File: src/rtl/pipe_ctrl_pkg.sv
// Shared pipeline types: datapath widths, register-number width and the
// hazard-controller state encoding.
package pipe_ctrl_pkg;

  localparam int DATA_WIDTH       = 32;
  localparam int ADDR_WIDTH       = 32;
  localparam int INSN_WIDTH       = 32;
  localparam int REG_NUM_WIDTH    = 5;
  localparam int MEM_TIMEOUT_DFLT = 256;

  typedef enum logic [1:0] {
    RUN  = 2'd0,
    WAIT = 2'd1,
    ERR  = 2'd2
  } ctrlState_t;

endpackage

File: src/rtl/pipe_ctrl_sat_counter.sv
// Up-counter that sticks at all-ones instead of wrapping; used for the
// pipeline performance counters.
module sat_counter #(
  parameter int WIDTH = 32
) (
  input  logic             clk,
  input  logic             rst,
  input  logic             incEn,
  output logic [WIDTH-1:0] countOut
);

  localparam logic [WIDTH-1:0] ONE     = WIDTH'(1);
  localparam logic [WIDTH-1:0] ALL_ONE = {WIDTH{1'b1}};

  logic [WIDTH-1:0] countR;

  // count register, frozen once saturated
  always_ff @(posedge clk or negedge rst) begin
    if (!rst) begin
      countR <= {WIDTH{1'b0}};
    end else if (incEn && (countR != ALL_ONE)) begin
      countR <= countR + ONE;
    end else begin
      countR <= countR;
    end
  end

  assign countOut = countR;

endmodule

File: src/rtl/pipe_ctrl.sv
// Pipeline hazard controller: resolves data-memory waits, taken branches and
// load-use hazards into stall/flush controls, with a sticky memory timeout.
module pipe_ctrl
  import pipe_ctrl_pkg::*;
#(
  parameter int MEM_TIMEOUT = MEM_TIMEOUT_DFLT,
  parameter int PERF_WIDTH  = 32
) (
  input  logic                     clk,
  input  logic                     rst,
  input  logic [REG_NUM_WIDTH-1:0] IdRSIn,
  input  logic [REG_NUM_WIDTH-1:0] IdRTIn,
  input  logic                     IdUsesRSIn,
  input  logic                     IdUsesRTIn,
  input  logic                     ExIsLoadInsnIn,
  input  logic                     ExRfWrEnableIn,
  input  logic [REG_NUM_WIDTH-1:0] ExWrNumIn,
  input  logic                     MemAccessIn,
  input  logic                     DmemReadyIn,
  input  logic                     BrTakenIn,
  output logic                     PcStallOut,
  output logic                     IfIdStallOut,
  output logic                     IdExStallOut,
  output logic                     ExMemStallOut,
  output logic                     IfIdFlushOut,
  output logic                     IdExFlushOut,
  output logic                     ExMemFlushOut,
  output logic                     MemWbFlushOut,
  output logic                     BusErrOut,
  output logic [PERF_WIDTH-1:0]    StallCountOut,
  output logic [PERF_WIDTH-1:0]    FlushCountOut
);

  localparam int WCNT_W = (MEM_TIMEOUT > 1) ? $clog2(MEM_TIMEOUT) : 1;
  localparam logic [WCNT_W-1:0] WAIT_LAST = WCNT_W'(MEM_TIMEOUT - 1);
  localparam logic [WCNT_W-1:0] WCNT_ONE  = WCNT_W'(1);
  localparam logic [REG_NUM_WIDTH-1:0] REG_ZERO = {REG_NUM_WIDTH{1'b0}};

  ctrlState_t        state;
  ctrlState_t        stateNext;
  logic [WCNT_W-1:0] waitCnt;
  logic              busErrR;
  logic              memWait;
  logic              loadUse;
  logic              branchAct;

  assign memWait = MemAccessIn && !DmemReadyIn;
  assign loadUse = ExIsLoadInsnIn && ExRfWrEnableIn && (ExWrNumIn != REG_ZERO) &&
                   ((IdUsesRSIn && (IdRSIn == ExWrNumIn)) ||
                    (IdUsesRTIn && (IdRTIn == ExWrNumIn)));

  // state, wait counter and sticky bus error registers
  always_ff @(posedge clk or negedge rst) begin
    if (!rst) begin
      state   <= RUN;
      waitCnt <= {WCNT_W{1'b0}};
      busErrR <= 1'b0;
    end else begin
      state   <= stateNext;
      busErrR <= (stateNext == ERR);
      if ((state == WAIT) && (stateNext == WAIT)) begin
        waitCnt <= waitCnt + WCNT_ONE;
      end else begin
        waitCnt <= {WCNT_W{1'b0}};
      end
    end
  end

  // next-state logic; ERR is only left through reset
  always_comb begin
    stateNext = state;
    case (state)
      RUN: begin
        if (memWait) begin
          stateNext = WAIT;
        end else begin
          stateNext = RUN;
        end
      end
      WAIT: begin
        if (!memWait) begin
          stateNext = RUN;
        end else if (waitCnt == WAIT_LAST) begin
          stateNext = ERR;
        end else begin
          stateNext = WAIT;
        end
      end
      ERR: begin
        stateNext = ERR;
      end
      default: begin
        stateNext = RUN;
      end
    endcase
  end

  // one action per cycle: memwait, then branch, then load-use
  always_comb begin
    PcStallOut    = 1'b0;
    IfIdStallOut  = 1'b0;
    IdExStallOut  = 1'b0;
    ExMemStallOut = 1'b0;
    IfIdFlushOut  = 1'b0;
    IdExFlushOut  = 1'b0;
    ExMemFlushOut = 1'b0;
    MemWbFlushOut = 1'b0;
    branchAct     = 1'b0;
    if (rst) begin
      case (state)
        RUN, WAIT: begin
          if (memWait) begin
            // the held MEM instruction re-presents BrTakenIn once released
            PcStallOut    = 1'b1;
            IfIdStallOut  = 1'b1;
            IdExStallOut  = 1'b1;
            ExMemStallOut = 1'b1;
            MemWbFlushOut = 1'b1;
          end else if (BrTakenIn) begin
            IfIdFlushOut  = 1'b1;
            IdExFlushOut  = 1'b1;
            ExMemFlushOut = 1'b1;
            branchAct     = 1'b1;
          end else if (loadUse) begin
            PcStallOut    = 1'b1;
            IfIdStallOut  = 1'b1;
            IdExFlushOut  = 1'b1;
          end else begin
            branchAct     = 1'b0;
          end
        end
        default: begin
          PcStallOut    = 1'b1;
          IfIdStallOut  = 1'b1;
          IdExStallOut  = 1'b1;
          ExMemStallOut = 1'b1;
          MemWbFlushOut = 1'b1;
        end
      endcase
    end else begin
      branchAct = 1'b0;
    end
  end

  assign BusErrOut = busErrR;

  sat_counter #(.WIDTH(PERF_WIDTH)) uStallCnt (
    .clk      (clk),
    .rst      (rst),
    .incEn    (PcStallOut),
    .countOut (StallCountOut)
  );

  sat_counter #(.WIDTH(PERF_WIDTH)) uFlushCnt (
    .clk      (clk),
    .rst      (rst),
    .incEn    (branchAct),
    .countOut (FlushCountOut)
  );

endmodule

File: config.mk
export PLATFORM = asap7
export DESIGN_NAME = pipe_ctrl
export DESIGN_NICKNAME = d
export VERILOG_FILES = /design/src/rtl/pipe_ctrl_pkg.sv /design/src/rtl/pipe_ctrl_sat_counter.sv /design/src/rtl/pipe_ctrl.sv
export SDC_FILE = /design/constraint.sdc
export NUM_CORES = 1
export LEC_CHECK = 0
export ABC_AREA = 1
export BUFFER_PORTS_ARGS = -buffer_cell BUFx2_ASAP7_75t_R
export CORE_ASPECT_RATIO = 1.1
export CORE_MARGIN = 1
export CORE_UTILIZATION = 50
export CORNER = TC
export CTS_CLUSTER_DIAMETER = 30
export DETAILED_ROUTE_END_ITERATION = 10
export PLACE_DENSITY = 0.76
export SYNTH_ARGS = -nofsm -noshare
export SYNTH_HDL_FRONTEND = slang
export SYNTH_SLANG_ARGS = --single-unit
File: constraint.sdc
# times in ps, capacitances in fF
create_clock -name clk -period 286 [get_ports clk]
set_input_delay 0 -clock clk [delete_from_list [all_inputs] [get_ports clk]]
set_output_delay 0 -clock clk [all_outputs]
set_load 0.5 [all_outputs]
==> results of run 1 <==
==> power by group <==
group          internal, W  switching, W  leakage (nW)
Clock             0.000105      0.000111          2.25
Sequential        0.000317     0.0000476          12.2
Combinational     0.000324      0.000356          80.5
==> worst min-delay path, cell delays in order <==
cell    delay [ps]
BUFx2           13
BUFx2           21
BUFx2           21
BUFx6f          45
==> logic make-up (layout without fill, tap and decap cells) <==
| kind of cell | count (synthesis) | after routing | share of synthesized area |
|---|---|---|---|
| and+or+nand+nor | 261 | 262 | 0.3381 |
| buffers and inverters | 117 | 332 | 0.08044 |
| AOI/OAI and AO/OA | 92 | 92 | 0.1317 |
| DFF | 74 | 74 | 0.3462 |
| xor gates and xnor gates | 52 | 52 | 0.1029 |
| other | 1 | 74 | 0.0005399 |
==> metal layers <==
metal | track usage | vias up | routed length [um]
M1 | - | 2346 | -
M5 | 0.02456 | 0 | 48
M6 | 0 | 0 | 0
M3 | 0.2053 | 278 | 876
M7 | 0 | - | 0
M2 | 0.1992 | 3364 | 578
M4 | 0.02578 | 57 | 137
==> stage by stage <==
| stage | worst slack, ps | hold slack (ps) | total power (W) | setup TNS, ps | area, um2 |
|---|---|---|---|---|---|
| floorplan | -25.52 | -21.16 | 0.0008180 | -1015 | 84.58 |
| global route | -8.992 | 3.483 | 0.001312 | -244.6 | 108.2 |
| detailed placement | -9.356 | 45.01 | 0.001025 | -61.78 | 101.1 |
| CTS | -3.046 | 0.4387 | 0.001244 | -7.797 | 104.3 |
| global placement | 2.869 | 45.14 | 0.001013 | 0 | 101.1 |
| finish | 0.4331 | 0.1304 | 0.001260 | 0 | 108.2 |
==> what timing repair did <==
action                                 4_1_cts  5_1_grt
endpoints found under the hold margin       76        0
pin swaps                                    3       32
setup buffers                                7       17
hold buffers                                 4        0
resized for setup                            8       29
gates cloned                                 2        2
setup endpoints to repair                   18       60
==> flip-flops by register name, summed over array words and instances, names as in the netlist <==
signal,flops
uFlushCnt.countOut,32
state,1
waitCnt,8
uStallCnt.countOut,32
BusErrOut,1
==> cells in the final DEF (no fill, tap or decap), drive strengths merged <==
cell,n
BUF,231
NOR2,102
INV,101
DFFASRHQN,74
TIEHI,74
NAND2,58
XOR2,46
OAI21,44
AOI21,38
NOR3,33
AND3,23
AND2,22
NAND3,13
XNOR2,6
AO21,5
AND4,5
OR3,3
OA21,2
AOI22,1
OAI22,1
OR4,1
AND5,1
OR2,1
AOI211,1
==> worst min-delay path by stage <==
stage	startpoint	to	slack (ps)	cells past startpoint
3_5_place_dp	rst	uFlushCnt.countOut[17]	45	2
2_1_floorplan	rst	BusErrOut	-21	0
4_1_cts	DmemReadyIn	state[0]	0.4	6
5_1_grt	DmemReadyIn	state[0]	3	6
6_report	rst	uFlushCnt.countOut[17]	0.1	4
3_3_place_gp	rst	uFlushCnt.countOut[17]	45	2
==> final cells by class <==
class | instances | area (um2) | share of cell area
timing repair buffer | 218 | 19.97 | 0.1845
tie | 74 | 3.237 | 0.02990
inverter | 98 | 4.564 | 0.04216
sequential | 74 | 28.05 | 0.2592
clock inverter | 3 | 0.2333 | 0.002155
clock buffer | 13 | 1.575 | 0.01455
multi-input combinational | 406 | 47.75 | 0.4411
tap | 98 | 2.858 | 0.02640
==> impl_metrics.py, run 1 <==
metrics = {
    "synthesis": {
        "synth_top_flop_cell": "DFFASRHQNx1",
        "syn-cell-area_um2": 81.02,
        "avgSynthCellArea_um2": 0.1357,
        "ys_async_sr_fraction": 1.000,
        "ys_ff_latch": 74,
        "synth_area_leader_cell": "DFFASRHQNx1",
        "synth.area.top_cells": "DFFASRHQNx1 (35%), NOR2x1 (11%), XOR2x2 (9.1%)",
        "yosysTopAreaCellShare": 0.3462,
        "yosysSeqAreaShare": 0.3462,
        "synthTopCellsByCount": "NOR2x1 (99), INVx1 (86), DFFASRHQNx1 (74)",
        "synth_most_common_cell": "NOR2x1",
        "synth.distinct_cells": 34,
        "yosys_warnings": 1,
        "synth_cells": 597,
    },
    "critical_path": {
        "endpoint": "uFlushCnt.countOut[20]",
        "path_depth": 10,
        "critPathLaunchType": "flip-flop",
        "end_kind": "flip-flop",
        "cp_top_family": "simple AND/OR/NAND/NOR gates",
        "required_ps": 331,
        "r2r-end": "uFlushCnt.countOut[20]",
        "slowest_delay_ps": 70,
        "critPathKind": "reg -> reg",
        "startpoint": "uFlushCnt.countOut[0]",
        "crit_buf_inv": 3,
        "critPathArrivalTime_ps": 330,
        "crit_fanout": 6,
        "r2r_slack_ps": 0.4,
        "cp_slowest_cell": "DFFASRHQNx1",
        "ff2ff_path_depth": 10,
        "r2r_start": "uFlushCnt.countOut[0]",
        "crit_chain": "NOR2x2, NAND3x2, NOR3x2, NAND2x2, NOR2x1, AOI21x1, BUFx3, INVx4, BUFx12f, OAI21x1",
    },
    "cts": {
        "cts_buffers": 9,
        "clock-sinks": 74,
        "tritoncts": "done",
        "cts_buffer_depth": 2,
        "insertion_delay_ps": 64,
        "clockRootBuffer": "BUFx4",
        "clk_pin_slew_ps": 26,
        "cts_max_level": 3,
    },
    "global_route": {
        "grt.overflow.total": 0,
        "track_usage": 0.09378,
        "grt_first_pass_wirelength_um": 2653,
        "grt_pass1_vias": 5999,
        "grt_max_degree": 75,
    },
    "power": {
        "power.density_mw_per_mm2": 11640,
        "worst_ir_drop_vdd_uv": 4854,
        "p_leak_nw": 94.93,
    },
    "placement": {
        "dp.cells": 936,
        "place.gp.congestion": 0.5548,
        "dp_hpwl_um": 1245,
        "port_buffers": 96,
    },
    "timing": {
        "fin_worst_skew_ps": 5.440,
        "finalHoldViolCount": 0,
        "finalCritPeriodShare": 0.9985,
        "worst_pin_slew_ps": 137.2,
        "fin_crit_ps": 285.6,
        "finalSetupViolCount": 0,
        "clock.fmax_mhz": 3502,
        "slew_viol_final": 0,
        "maxSlewHeadroom": 0.5712,
        "rsz0062_at_grt": "true",
    },
    "floorplan": {
        "fp.coreArea_um2": 160.0,
        "rows": 49,
        "die_x_um": 14.14,
        "start_util": 0.5063,
        "ios": 97,
        "die_area_um2": 217.0,
        "die_height_um": 15.35,
    },
    "routing": {
        "via_count": 6045,
        "viasPerCell": 6.143,
        "drt_pre_antenna_iters": 2,
        "drc_errors": 0,
        "drtAntennaViolNets": 0,
        "drtIter0Drc": 89,
        "routed_wl_um": 1640,
        "post_drt_wl_per_cell_um": 1.667,
    },
    "final_layout": {
        "fillers": 789,
        "utilization": 0.6764,
        "finalNetCount": 905,
        "fin_cells": 984,
        "drive_gt1_frac": 0.4007,
        "syn_to_final_growth_pct": 33.60,
        "antenna_cells": 0,
    },
    "flow_run": {
        "cap_violations": 0,
    },
    "worst_hold_path": {
        "hold_path.class": "in -> async",
    },
    "run_status": {
        "status": "finished, final reports clean",
    },
}
Power figures use the tool's default switching activity.
==> run 2: changes to the inputs <==
--- a/config.mk
+++ b/config.mk
@@ -13,7 +13,8 @@
 export CORNER = TC
 export CTS_CLUSTER_DIAMETER = 30
 export DETAILED_ROUTE_END_ITERATION = 10
-export PLACE_DENSITY = 0.76
+export MAX_ROUTING_LAYER = M5
+export PLACE_DENSITY = 0.88
 export SYNTH_ARGS = -nofsm -noshare
 export SYNTH_HDL_FRONTEND = slang
 export SYNTH_SLANG_ARGS = --single-unit
==> run 2 against run 1 <==
The flow now finishes with violations (setup timing); utilization shrank 1.3 points; clock skew increased by 0.20 ps; clock power increased by 2%; worst setup slack lost 1.2 ps; sequential share of layout area increased by 0.52 points; sequential cell count is the same; non-clock buffer count decreased by 3; count of clock-buffer cells in the layout unchanged; routed wire length shrank 3.7%; final area fell by 2.0%.
==> impl_metrics.py, run 2 (synthesis gave the netlist of run 1 again) <==
metrics = {
    "power": {
        "p_leak_nw": 89.69,
        "power_w": 0.001263,
        "worst_ir_drop_vdd_uv": 3994,
        "power.density_mw_per_mm2": 11900,
    },
    "routing": {
        "wl_m3_um": 822,
        "drtIter0Drc": 116,
        "via_count": 5849,
        "post_drt_wl_per_cell_um": 1.611,
        "routed_wl_um": 1579,
        "viasPerCell": 5.968,
        "drtAntennaViolNets": 0,
        "wl_m2_um": 581,
        "drc_errors": 0,
        "route.m4.wl_um": 124,
        "drt_pre_antenna_iters": 3,
    },
    "flow_run": {
        "cap_violations": 0,
    },
    "run_status": {
        "violations": "setup timing",
        "status": "finished with violations",
    },
    "placement": {
        "place.gp.congestion": 0.5858,
        "dp_hpwl_um": 1235,
        "dp.cells": 936,
        "port_buffers": 96,
    },
    "timing": {
        "fin_crit_ps": 286.8,
        "clock.fmax_mhz": 3487,
        "finalCritPeriodShare": 1.003,
        "finalHoldViolCount": 0,
        "setup_slack_ps": -0.7831,
        "finalSetupViolCount": 5,
        "worst_pin_slew_ps": 139.2,
        "slew_viol_final": 0,
        "rsz0062_at_grt": "true",
        "fin_worst_skew_ps": 5.644,
        "setup_tns_ps": -2.130,
        "maxSlewHeadroom": 0.5651,
    },
    "global_route": {
        "track_usage": 0.1192,
        "grt.overflow.total": 0,
        "grt_pass1_vias": 5732,
        "grt_first_pass_wirelength_um": 2567,
        "grt_max_degree": 43,
    },
    "critical_path": {
        "end_kind": "flip-flop",
        "crit_chain": "NOR2x2, NAND3x2, NOR3x2, NAND2x2, NOR2x1, AOI21x1, BUFx6f, BUFx4f, OAI21x1, NAND2x1",
        "slowest_delay_ps": 70,
        "required_ps": 330,
        "cp_top_family": "simple AND/OR/NAND/NOR gates",
        "crit_buf_inv": 2,
        "critPathKind": "reg -> reg",
        "critPathLaunchType": "flip-flop",
        "critPathArrivalTime_ps": 331,
        "crit_fanout": 7,
        "cp_slowest_cell": "DFFASRHQNx1",
    },
    "cts": {
        "tritoncts": "done",
        "clockRootBuffer": "BUFx4",
        "cts_buffers": 9,
        "clock-sinks": 74,
        "insertion_delay_ps": 64,
        "cts_max_level": 3,
        "clk_pin_slew_ps": 23,
        "cts_buffer_depth": 2,
    },
    "final_layout": {
        "drive_gt1_frac": 0.3934,
        "final_common_cell": "BUFx3",
        "finalNetCount": 901,
        "antenna_cells": 0,
        "register_area_um2": 28.05,
        "utilization": 0.6632,
        "multi_input_area_um2": 47.22,
        "syn_to_final_growth_pct": 30.99,
        "fin_cells": 980,
        "fillers": 807,
        "final_cell_mix": "BUFx3 (102), BUFx2 (100), NOR2x1 (98)",
    },
    "floorplan": {
        "ios": 97,
        "die_x_um": 14.14,
        "die_area_um2": 217.0,
        "start_util": 0.5063,
        "die_height_um": 15.35,
        "fp.coreArea_um2": 160.0,
        "rows": 49,
    },
    "worst_hold_path": {
        "hold_path.class": "in -> reg",
    },
}
## run 2: changes by cell type in the layout (fill, tap and decap cells not counted), moves of 2 or more
| cell | change |
|---|---|
| BUFx12f | -5 |
| BUFx3 | +2 |
| BUFx8 | +2 |
| NOR2x1 | +2 |
| NOR2x2 | -2 |
| NOR3x1 | +2 |
| NOR3x2 | -2 |
## run 2: area by class of cell
cell class	instances	share of cell area
Clock buffer	13	0.01552
Timing Repair Buffer	215	0.1728
Inverter	98	0.04273
Multi-Input combinational cell	405	0.4450
Tap cell	98	0.02693
Sequential cell	74	0.2643
Tie cell	74	0.03050
Clock inverter	3	0.002198
## run 2: through the flow
step | setup slack [ps] | area [um2] | hold WS [ps]
after floorplan | -25.52 | 84.58 | -21.16
after CTS | -1.859 | 104.3 | 0.9465
after global placement | -7.532 | 100.6 | 41.19
after detailed placement | -15.94 | 100.6 | 41.90
final | -0.7831 | 106.1 | 2.551
after global routing | -11.54 | 106.1 | 3.229
## run 2: path summary, 6_finish.rpt
check,to,slack (ps),depth (start not counted),start
min in group asynchronous,uStallCnt.countOut[9],7,4,rst
min,state[0],3,6,DmemReadyIn
max reg2reg,uFlushCnt.countOut[29],-0.8,10,uFlushCnt.countOut[1]
max,uFlushCnt.countOut[29],-0.8,10,uFlushCnt.countOut[1]
max in group asynchronous,uFlushCnt.countOut[2],234,4,rst
min reg2reg,uStallCnt.countOut[31],56,1,uStallCnt.countOut[31]
## run 2: report_power, final
part,internal [W],switching (W),total (W)
combinational,0.000325,0.000353,0.000677
sequential,0.000317,0.0000475,0.000365
clock,0.000110,0.000110,0.000220
## run 2: repair_timing
item                                    CTS  global route
setup buffers                             7            14
pin swaps                                 3            11
gates resized for setup                  11            12
gates cloned                              3             0
hold buffers                              4             0
hold endpoints to repair                 76             0
endpoints found under the setup margin   51            59
## run 2: metal layers
layer / global-route usage / up-vias / part of all wire
M1: - / 2339 / -
M2: 0.2031 / 3199 / 0.37
M3: 0.1916 / 256 / 0.52
M4: 0.02356 / 55 / 0.079
M5: 0.02747 / 0 / 0.032
M6: - / 0 / 0
M7: - / - / 0
## run 2: tightest hold or removal path, delay by kind of cell
| kind | cells | cell delay [ps] |
|---|---|---|
| compound gates | 1 | 18 |
| simple gates | 2 | 24 |
| buf+inv | 3 | 40 |
==> run 3: changes to the inputs <==
--- a/config.mk
+++ b/config.mk
@@ -13,8 +13,9 @@
 export CORNER = TC
 export CTS_CLUSTER_DIAMETER = 30
 export DETAILED_ROUTE_END_ITERATION = 10
-export MAX_ROUTING_LAYER = M5
-export PLACE_DENSITY = 0.88
+export PLACE_DENSITY = 0.87
 export SYNTH_ARGS = -nofsm -noshare
 export SYNTH_HDL_FRONTEND = slang
+export SYNTH_HIERARCHICAL = 1
+export SYNTH_MINIMUM_KEEP_SIZE = 0
 export SYNTH_SLANG_ARGS = --single-unit
==> constraint.sdc (replaced) <==
# times in ps, capacitances in fF
create_clock -name clk -period 286 [get_ports clk]
set_input_delay 0 -clock clk [delete_from_list [all_inputs] [get_ports clk]]
set_output_delay 0 -clock clk [all_outputs]
set_load 1 [all_outputs]
==> run 3 against run 2 <==
The run now ends clean; critical path type unchanged; fmax up 0.42%; via count up 9.0%; routed wire length is 16% higher; die area grew 5.8%.
==> impl_metrics.py, run 3 <==
metrics = {
    "run_status": {
        "status": "finished, final reports clean",
    },
    "timing": {
        "fin_crit_ps": 285.6,
        "maxSlewHeadroom": 0.5795,
        "timing.hold.ws_ps": 6.555,
        "finalSetupViolCount": 0,
        "slew_viol_final": 0,
        "finalHoldViolCount": 0,
        "worst_pin_slew_ps": 134.5,
        "finalCritPeriodShare": 0.9986,
        "setup_tns_ps": 0,
        "clock.fmax_mhz": 3502,
        "fin_worst_skew_ps": 4.857,
        "rsz0062_at_grt": "true",
    },
    "critical_path": {
        "crit_fanout": 8,
        "ff2ff_path_depth": 7,
        "critPathArrivalTime_ps": 334,
        "critPathLaunchType": "flip-flop",
        "critPathKind": "reg -> reg",
        "end_kind": "flip-flop",
        "required_ps": 334,
    },
    "floorplan": {
        "die_x_um": 14.54,
        "die_height_um": 15.79,
        "ios": 97,
        "rows": 50,
        "die_area_um2": 229.6,
        "start_util": 0.5136,
        "fp.coreArea_um2": 168.4,
    },
    "final_layout": {
        "antenna_cells": 0,
        "final_common_cell": "NAND2x1",
        "fin_cells": 1042,
        "drive_gt1_frac": 0.3917,
        "finalNetCount": 961,
        "final_cell_mix": "NAND2x1 (116), NOR2x1 (113), BUFx2 (103)",
        "fillers": 809,
        "syn_to_final_growth_pct": 27.80,
    },
    "routing": {
        "viasPerCell": 6.120,
        "post_drt_wl_per_cell_um": 1.765,
        "drc_errors": 0,
        "drtIter0Drc": 91,
        "drt_pre_antenna_iters": 3,
        "routed_wl_um": 1839,
        "drtAntennaViolNets": 0,
        "via_count": 6377,
    },
    "cts": {
        "cts_buffers": 9,
        "cts_max_level": 3,
        "insertion_delay_ps": 65,
        "clock-sinks": 74,
        "clockRootBuffer": "BUFx4",
        "tritoncts": "done",
        "clk_pin_slew_ps": 27,
        "cts_buffer_depth": 2,
    },
    "global_route": {
        "track_usage": 0.1013,
        "grt_first_pass_wirelength_um": 2944,
        "grt.overflow.total": 0,
        "grt_pass1_vias": 6146,
        "grt_max_degree": 40,
    },
    "power": {
        "worst_ir_drop_vdd_uv": 2234,
        "power.density_mw_per_mm2": 6237,
        "power_w": 0.0006894,
        "p_leak_nw": 97.04,
    },
    "synthesis": {
        "synth_most_common_cell": "NAND2x1",
        "ys_ff_latch": 74,
        "synth_area_leader_cell": "DFFASRHQNx1",
        "synth.area.top_cells": "DFFASRHQNx1 (32%), NAND2x1 (12%), NOR2x1 (12%)",
        "syn-cell-area_um2": 86.49,
        "yosysSeqAreaShare": 0.3243,
        "synth.distinct_cells": 30,
        "synth_cells": 659,
        "avgSynthCellArea_um2": 0.1312,
        "yosys_warnings": 34,
        "yosysTopAreaCellShare": 0.3243,
        "synth_top_flop_cell": "DFFASRHQNx1",
        "synthTopCellsByCount": "NAND2x1 (119), NOR2x1 (118), INVx1 (83)",
        "ys_async_sr_fraction": 1.000,
    },
    "placement": {
        "place.gp.congestion": 0.5805,
        "dp.cells": 1008,
        "port_buffers": 96,
        "dp_hpwl_um": 1512,
    },
    "worst_hold_path": {
        "hold_path.class": "in -> reg",
        "whs_path_depth": 6,
    },
    "flow_run": {
        "cap_violations": 0,
    },
}
run 3: cell count changes after synthesis, moves of 11 or more:
| cell | change |
|---|---|
| AND3x1 | -16 |
| NAND2x1 | +70 |
| NAND2x2 | +18 |
| NOR2x1 | +19 |
| NOR2x2 | +12 |
| NOR3x1 | -11 |
run 3: worst paths after layout:
path,slack [ps],startpoint,end
max in group asynchronous,236,rst,uStallCnt/countOut[8]
min in group asynchronous,8,rst,BusErrOut
worst min register to register,61,waitCnt[7],waitCnt[7]
worst max-delay path,0.4,uStallCnt/countOut[4],uStallCnt/countOut[7]
worst max register to register,0.4,uStallCnt/countOut[4],uStallCnt/countOut[7]
worst min-delay path,7,BrTakenIn,uFlushCnt/countOut[29]
run 3: logic make-up (layout without fill, tap and decap cells):
family                 count (synthesis)  count (layout)  synth area share
AND/OR/NAND/NOR                      355             355            0.4179
buffers and inverters                104             316           0.06355
flip-flops                            74              74            0.3243
AO/OA/AOI/OAI                         69              69           0.09221
XOR/XNOR                              54              54            0.1005
other                                  3              74          0.001517
run 3: cell type report:
cell class / count / area (um2) / area share
tap: 100 / 2.916 / 0.02638
inverter: 92 / 4.301 / 0.03891
multi-input combinational: 478 / 53.28 / 0.4820
timing repair buffer: 208 / 17.01 / 0.1539
tie: 74 / 3.237 / 0.02928
clock buffer: 11 / 1.298 / 0.01174
sequential: 74 / 28.05 / 0.2538
clock inverter: 5 / 0.4374 / 0.003957
run 3: stage by stage:
| stage | setup WS [ps] | util | instance area [um2] |
|---|---|---|---|
| floorplan | -4.409 | - | 90.03 |
| global placement | 6.666 | 0.6351 | 106.9 |
| detailed placement | 3.149 | 0.6351 | 106.9 |
| CTS | 0.3484 | 0.6487 | 109.2 |
| global route | -5.944 | 0.6564 | 110.5 |
| finish | 0.4102 | 0.6564 | 110.5 |
run 3: per-layer routing:
layer	up-vias	routed length (um)	track usage
M1	2479	-	-
M2	3457	615	0.2089
M7	-	0	0
M5	0	46	0.02531
M3	388	953	0.2174
M4	53	224	0.04071
M6	0	0	0
run 3: power by group:
part	switching (W)	internal [W]	total [W]
combinational	0.000126	0.000100	0.000226
sequential	0.0000211	0.000230	0.000251
clock	0.000120	0.0000917	0.000212
total	0.000267	0.000422	0.000689
run 3: critical path, cell delays in order, from the launching register on:
cell,delay [ps]
DFFASRHQNx1,71
NOR2x1,32
NAND2x2,26
NOR2x2,22
AND2x4,29
NAND2x2,27
NAND2x1,21
XOR2x2,37
run 3: what timing repair did:
action / CTS / global route
resized for setup: 1 / 7
hold buffers: 7 / 0
setup buffers: 0 / 11
endpoints found under the setup margin: 2 / 28
hold endpoints to repair: 77 / 0
pin swaps: 0 / 12
